$ cat config.mk
export PLATFORM = asap7
export DESIGN_NAME = spi_frame_controller
export DESIGN_NICKNAME = d
export VERILOG_FILES = /design/src/rtl/spi_ctrl_pkg.sv /design/src/rtl/spi_bit_counter.sv /design/src/rtl/spi_frame_controller.sv
export SDC_FILE = /design/constraint.sdc
export NUM_CORES = 1
export LEC_CHECK = 0
export BUFFER_PORTS_ARGS = -buffer_cell BUFx4_ASAP7_75t_R
export CAP_MARGIN = 40
export CORE_AREA = 2.5 2.5 6.6 6.8
export CORNER = BC
export DETAILED_ROUTE_END_ITERATION = 10
export DIE_AREA = 0 0 9.1 9.3
export PLACE_DENSITY = 0.71
export SETUP_SLACK_MARGIN = 5.0
export SYNTH_ARGS = -nofsm -noshare
export SYNTH_HDL_FRONTEND = slang
export SYNTH_SLANG_ARGS = --single-unit
$ cat constraint.sdc
# times in ps, capacitances in fF
create_clock -name clk -period 460 [get_ports clk]
set_clock_uncertainty 20 [all_clocks]
set_input_delay 46 -clock clk [delete_from_list [all_inputs] [get_ports clk]]
set_output_delay 46 -clock clk [all_outputs]
set_load 1 [all_outputs]
$ cat src/rtl/spi_ctrl_pkg.sv
// Shared definitions for the SPI frame controller: state encoding, default frame
// geometry and the bit-counter width helper.
package spi_ctrl_pkg;

  localparam int unsigned DefAddrBits = 7;
  localparam int unsigned DefDataBits = 8;

  typedef logic [2:0] state_t;

  localparam state_t StIdle        = 3'd0;
  localparam state_t StGetAddr     = 3'd1;
  localparam state_t StGotAddr     = 3'd2;
  localparam state_t StReadLoad    = 3'd3;
  localparam state_t StReadShift   = 3'd4;
  localparam state_t StWriteShift  = 3'd5;
  localparam state_t StWriteCommit = 3'd6;
  localparam state_t StDone        = 3'd7;

  // Wide enough to hold the larger of the two terminal counts.
  function automatic int unsigned cnt_width(input int unsigned addr_bits,
                                            input int unsigned data_bits);
    int unsigned max_cnt;
    max_cnt = (addr_bits + 1 > data_bits) ? addr_bits + 1 : data_bits;
    return $clog2(max_cnt + 1);
  endfunction

endpackage

$ cat src/rtl/spi_bit_counter.sv
// Edge counter with synchronous clear and a terminal flag that fires on the pulse
// that brings the count up to a runtime-selected target.
module spi_bit_counter #(
  parameter int unsigned Width = 4
) (
  input  logic             clk,
  input  logic             reset,
  input  logic             clear,
  input  logic             inc,
  input  logic [Width-1:0] target,
  output logic             last
);

  logic [Width-1:0] count_q, count_d;

  // Flags the current pulse, so the FSM can leave in the same cycle it arrives.
  assign last = inc && ((count_q + Width'(1)) == target);

  always_comb begin
    count_d = count_q;
    if (clear) begin
      count_d = '0;
    end else if (inc) begin
      count_d = count_q + Width'(1);
    end
  end

  always_ff @(posedge clk) begin
    if (reset) begin
      count_q <= '0;
    end else begin
      count_q <= count_d;
    end
  end

endmodule

$ cat src/rtl/spi_frame_controller.sv
// Sequences one SPI frame: address capture, R/W decision, read load/shift or write
// shift/commit. Define SPI_CTRL_TXN_COUNT_EN to add the completed-frame counter.
module spi_frame_controller
  import spi_ctrl_pkg::*;
#(
  parameter int unsigned ADDR_BITS = DefAddrBits,
  parameter int unsigned DATA_BITS = DefDataBits
) (
  input  logic        clk,
  input  logic        reset,
  input  logic        chipSelect,
  input  logic        sclkPosEdge,
  input  logic        sclkNegEdge,
  input  logic        readWrite,
  output logic        srLoad,
  output logic        addrLatchEn,
  output logic        dmWe,
  output logic        misoBufEn
`ifdef SPI_CTRL_TXN_COUNT_EN
  ,
  output logic [15:0] txnCount
`endif
);

  localparam int unsigned CntW = cnt_width(ADDR_BITS, DATA_BITS);
  localparam logic [CntW-1:0] AddrTarget = CntW'(ADDR_BITS + 1);
  localparam logic [CntW-1:0] DataTarget = CntW'(DATA_BITS);

  state_t          state_q, state_d;
  logic            cnt_inc, cnt_clear, cnt_last;
  logic [CntW-1:0] cnt_target;

  // Counting is split from next-state so the terminal flag never loops back on itself.
  always_comb begin
    cnt_inc    = 1'b0;
    cnt_target = DataTarget;
    if (!chipSelect) begin
      case (state_q)
        StGetAddr: begin
          cnt_inc    = sclkPosEdge;
          cnt_target = AddrTarget;
        end
        StReadShift:  cnt_inc = sclkNegEdge;
        StWriteShift: cnt_inc = sclkPosEdge;
        default:      cnt_inc = 1'b0;
      endcase
    end
  end

  always_comb begin
    state_d = state_q;
    case (state_q)
      StIdle:        state_d = StGetAddr;
      StGetAddr:     if (cnt_last) state_d = StGotAddr;
      StGotAddr:     state_d = readWrite ? StReadLoad : StWriteShift;
      StReadLoad:    state_d = StReadShift;
      StReadShift:   if (cnt_last) state_d = StDone;
      StWriteShift:  if (cnt_last) state_d = StWriteCommit;
      StWriteCommit: state_d = StDone;
      StDone:        state_d = StDone;
      default:       state_d = StIdle;
    endcase
    // Deselect wins over any edge pulse in the same cycle.
    if (chipSelect) begin
      state_d = StIdle;
    end
  end

  assign cnt_clear = (state_d != state_q);

  always_ff @(posedge clk) begin
    if (reset) begin
      state_q <= StIdle;
    end else begin
      state_q <= state_d;
    end
  end

  spi_bit_counter #(
    .Width (CntW)
  ) u_bit_counter (
    .clk    (clk),
    .reset  (reset),
    .clear  (cnt_clear),
    .inc    (cnt_inc),
    .target (cnt_target),
    .last   (cnt_last)
  );

  assign addrLatchEn = (state_q == StGotAddr);
  assign srLoad      = (state_q == StReadLoad);
  assign misoBufEn   = (state_q == StReadShift);
  assign dmWe        = (state_q == StWriteCommit);

`ifdef SPI_CTRL_TXN_COUNT_EN
  logic [15:0] txn_count_q, txn_count_d;

  // Aborts force IDLE in state_d, so they never look like an entry to DONE.
  always_comb begin
    txn_count_d = txn_count_q;
    if ((state_d == StDone) && (state_q != StDone)) begin
      txn_count_d = txn_count_q + 16'd1;
    end
  end

  always_ff @(posedge clk) begin
    if (reset) begin
      txn_count_q <= 16'd0;
    end else begin
      txn_count_q <= txn_count_d;
    end
  end

  assign txnCount = txn_count_q;
`endif

endmodule

==> impl_results.md <==
* First-pass GRT wire length at approximately 200 um
* Area of the multi-input gates at 3.98 um^2
* CTS Buf Count at 3
* Final min period at 218 ps
* Worst hold path type: input port to flop
* Row count at 15
* Ys Warns at 1
* Status: complete, no violations
* Critical Path AT at 152 ps
* Storage cell area at approximately 2 um^2
* Leading area contributor after synthesis: DFFHQNx1
* Layout fillers at 96
* Die Width at 9.10 um
* Distinct cells, synth at 21
* DR WL/cell at 1.30 um
* Max FO, Critical Path at 9
* Post-route ant nets at 0
* Final Hold Viols at 0
* Max-slew violation count at 0
* Post-synthesis register bit count at 7
* Skew-Pair Late Insertion Delay at roughly 27 ps
* Die area at 84.6 um^2
* Pre-antenna DRT Iters at 2
* CTS tree: done
* RR Endpoint: u_bit_counter.count_q[2]
* Pin count of the biggest net entering global routing at 10
* Post-Route Setup TNS at 0 ps
* Measured slew at the worst slew-check pin at 57.8 ps
* CP endpoint kind: output port
* Leakage Power at roughly 5.2 nW
* Hold path endpoint: state_q[2]
* Total track usage at between 1.5 and 2%
* I/O pin total at 10
* R2R Path Start: state_q[1]
* Worst hold path depth at 3
* Setup bufs post-CTS at 0
* GPL Wtd Cong at 0.450
* Synth Cell Area at a little over 7 um^2
* Clock Tree Buf Depth at 2
* Crit share post-route at approximately 47%
* CTS Root Cell: BUFx2
* Syn Nets at 66
* Max-cap violations at 0
* Power Density at 5760 nW/um^2
* Register area share after synthesis at 28.9%
* Fmax at 4600 MHz
* Number of remaining DRC errors at 0
* Reg clk slew, reported paths at 11 ps
* CP Class: flop to output port
* Initial Util at 43.0%
* RSZ-0062 raised after global routing: no
* Worst setup SP type: flop
* Synth top area share at between 20% and 30%
* Die height at 9.30 um
* R2R cell count at 5
* PostCTS Resize Cnt at 0
* Grt total ovfl at 0
* Vias in the first global route at roughly 460
* Post-Syn Area per Cell at 0.118 um^2
* Slew margin rel. at 81.9%
* Top_reg_cell synth: DFFHQNx1
* Clock sink total at 7
* Routed wire length at 127 um
* Asr flop ratio synth at 0%
* Largest cells by area after synthesis: DFFHQNx1 29%, NAND2x1 8.7%, AO21x1 7.4%
* Hold slack final at 23.6 ps
* Mapped Cells at 60
* Critical path data required time at 394 ps
* # setup viols final at 0
* Antenna Cells at 0
* Vias at ~500
* PortBufs at 9
* Reg2Reg Setup Slack at 255 ps
* H-tree depth at 1
* Post-CTS Hold Buffers at 0
* Via/cell ratio at 5.18
* Hpwl dp at between 100 and 150 um
* Core region area at 16.4 um^2
* VDD IR-drop max at 1.09 mV
* Final nets at 75
* Hold_sp: readWrite
* Synth top cells by count: 7 x DFFHQNx1, 7 x NAND2x1, 6 x AO21x1, 5 x AND3x1, 5 x INVx1
* Share of cells above drive strength 1 at 41.2%
* Area Overhead vs Synth at 20.9%
* Initial DRC Count at 7
-- stage by stage --
stage / util, % / total power (W) / setup slack, ps / std cells / cell area, um^2
2_1_floorplan: - / 0.0000282 / 275 / 60 / 7.06
3_3_place_gp: 50.2 / 0.0000300 / 255 / 94 / 8.24
3_5_place_dp: 50.2 / 0.0000300 / 254 / 94 / 8.24
4_1_cts: 52.0 / 0.0000494 / 242 / 98 / 8.53
5_1_grt: 52.0 / 0.0000507 / 237 / 98 / 8.53
6_report: 52.0 / 0.0000491 / 242 / 98 / 8.53
-- layout make-up --
| cell class | instances | share of cell area (%) |
|---|---|---|
| Timing Repair Buffer | 9 | 10.8 |
| Sequential cell | 7 | 23.9 |
| Tap cell | 30 | 10.3 |
| Multi-Input combinational cell | 40 | 46.7 |
| Clock buffer | 4 | 3.42 |
| Inverter | 8 | 4.96 |
-- per-layer routing --
metal / wire (um) / part of all wire (%) / global-route usage (%)
M2: 58 / 46 / 4.60
M3: 46 / 36 / 2.65
M4: 18 / 14 / 1.34
M5: 4 / 3.1 / 1.29
M6: 0 / 0 / 0
M7: 0 / 0 / 0
-- worst max path at each step --
stage               startpoint          to  slack, ps
floorplan           state_q[0]  state_q[0]        275
global placement    state_q[1]  state_q[0]        255
detailed placement  state_q[1]  state_q[0]        254
CTS                 state_q[2]   misoBufEn        242
global route        state_q[2]   misoBufEn        237
finish              state_q[2]   misoBufEn        242
-- logic make-up (layout without fill, tap and decap cells) --
kind of cell | after synthesis | count (layout) | share of synthesized area, %
compound gates | 17 | 17 | 26.0
buf+inv | 13 | 21 | 14.7
flops | 7 | 7 | 28.9
simple gates | 22 | 22 | 28.1
xor+xnor | 1 | 1 | 2.27
-- power by group --
part | switching (W) | internal [W]
sequential | 0.000000562 | 0.0000232
clock | 0.00000835 | 0.0000114
combinational | 0.00000248 | 0.00000305
-- state kept, by name, indices dropped and copies added, names as in the netlist --
register	cells
u_bit_counter.count_q	4
state_q	3
-- critical path, stage by stage, from the launching register on --
cell and delay [ps]:
DFFHQNx1 58, INVx2 14, AND3x1 28, BUFx4 23
-- cells in the final DEF, fill, tap and decap left out, types with 3 or more instances in the layout --
cell type	instances
AO21x1	6
BUFx4	9
OR3x1	3
DFFHQNx1	7
OA211x2	3
NAND2x1	7
BUFx2	4
INVx1	5
AND3x1	5
No activity file was read; power rests on OpenSTA's default activity.
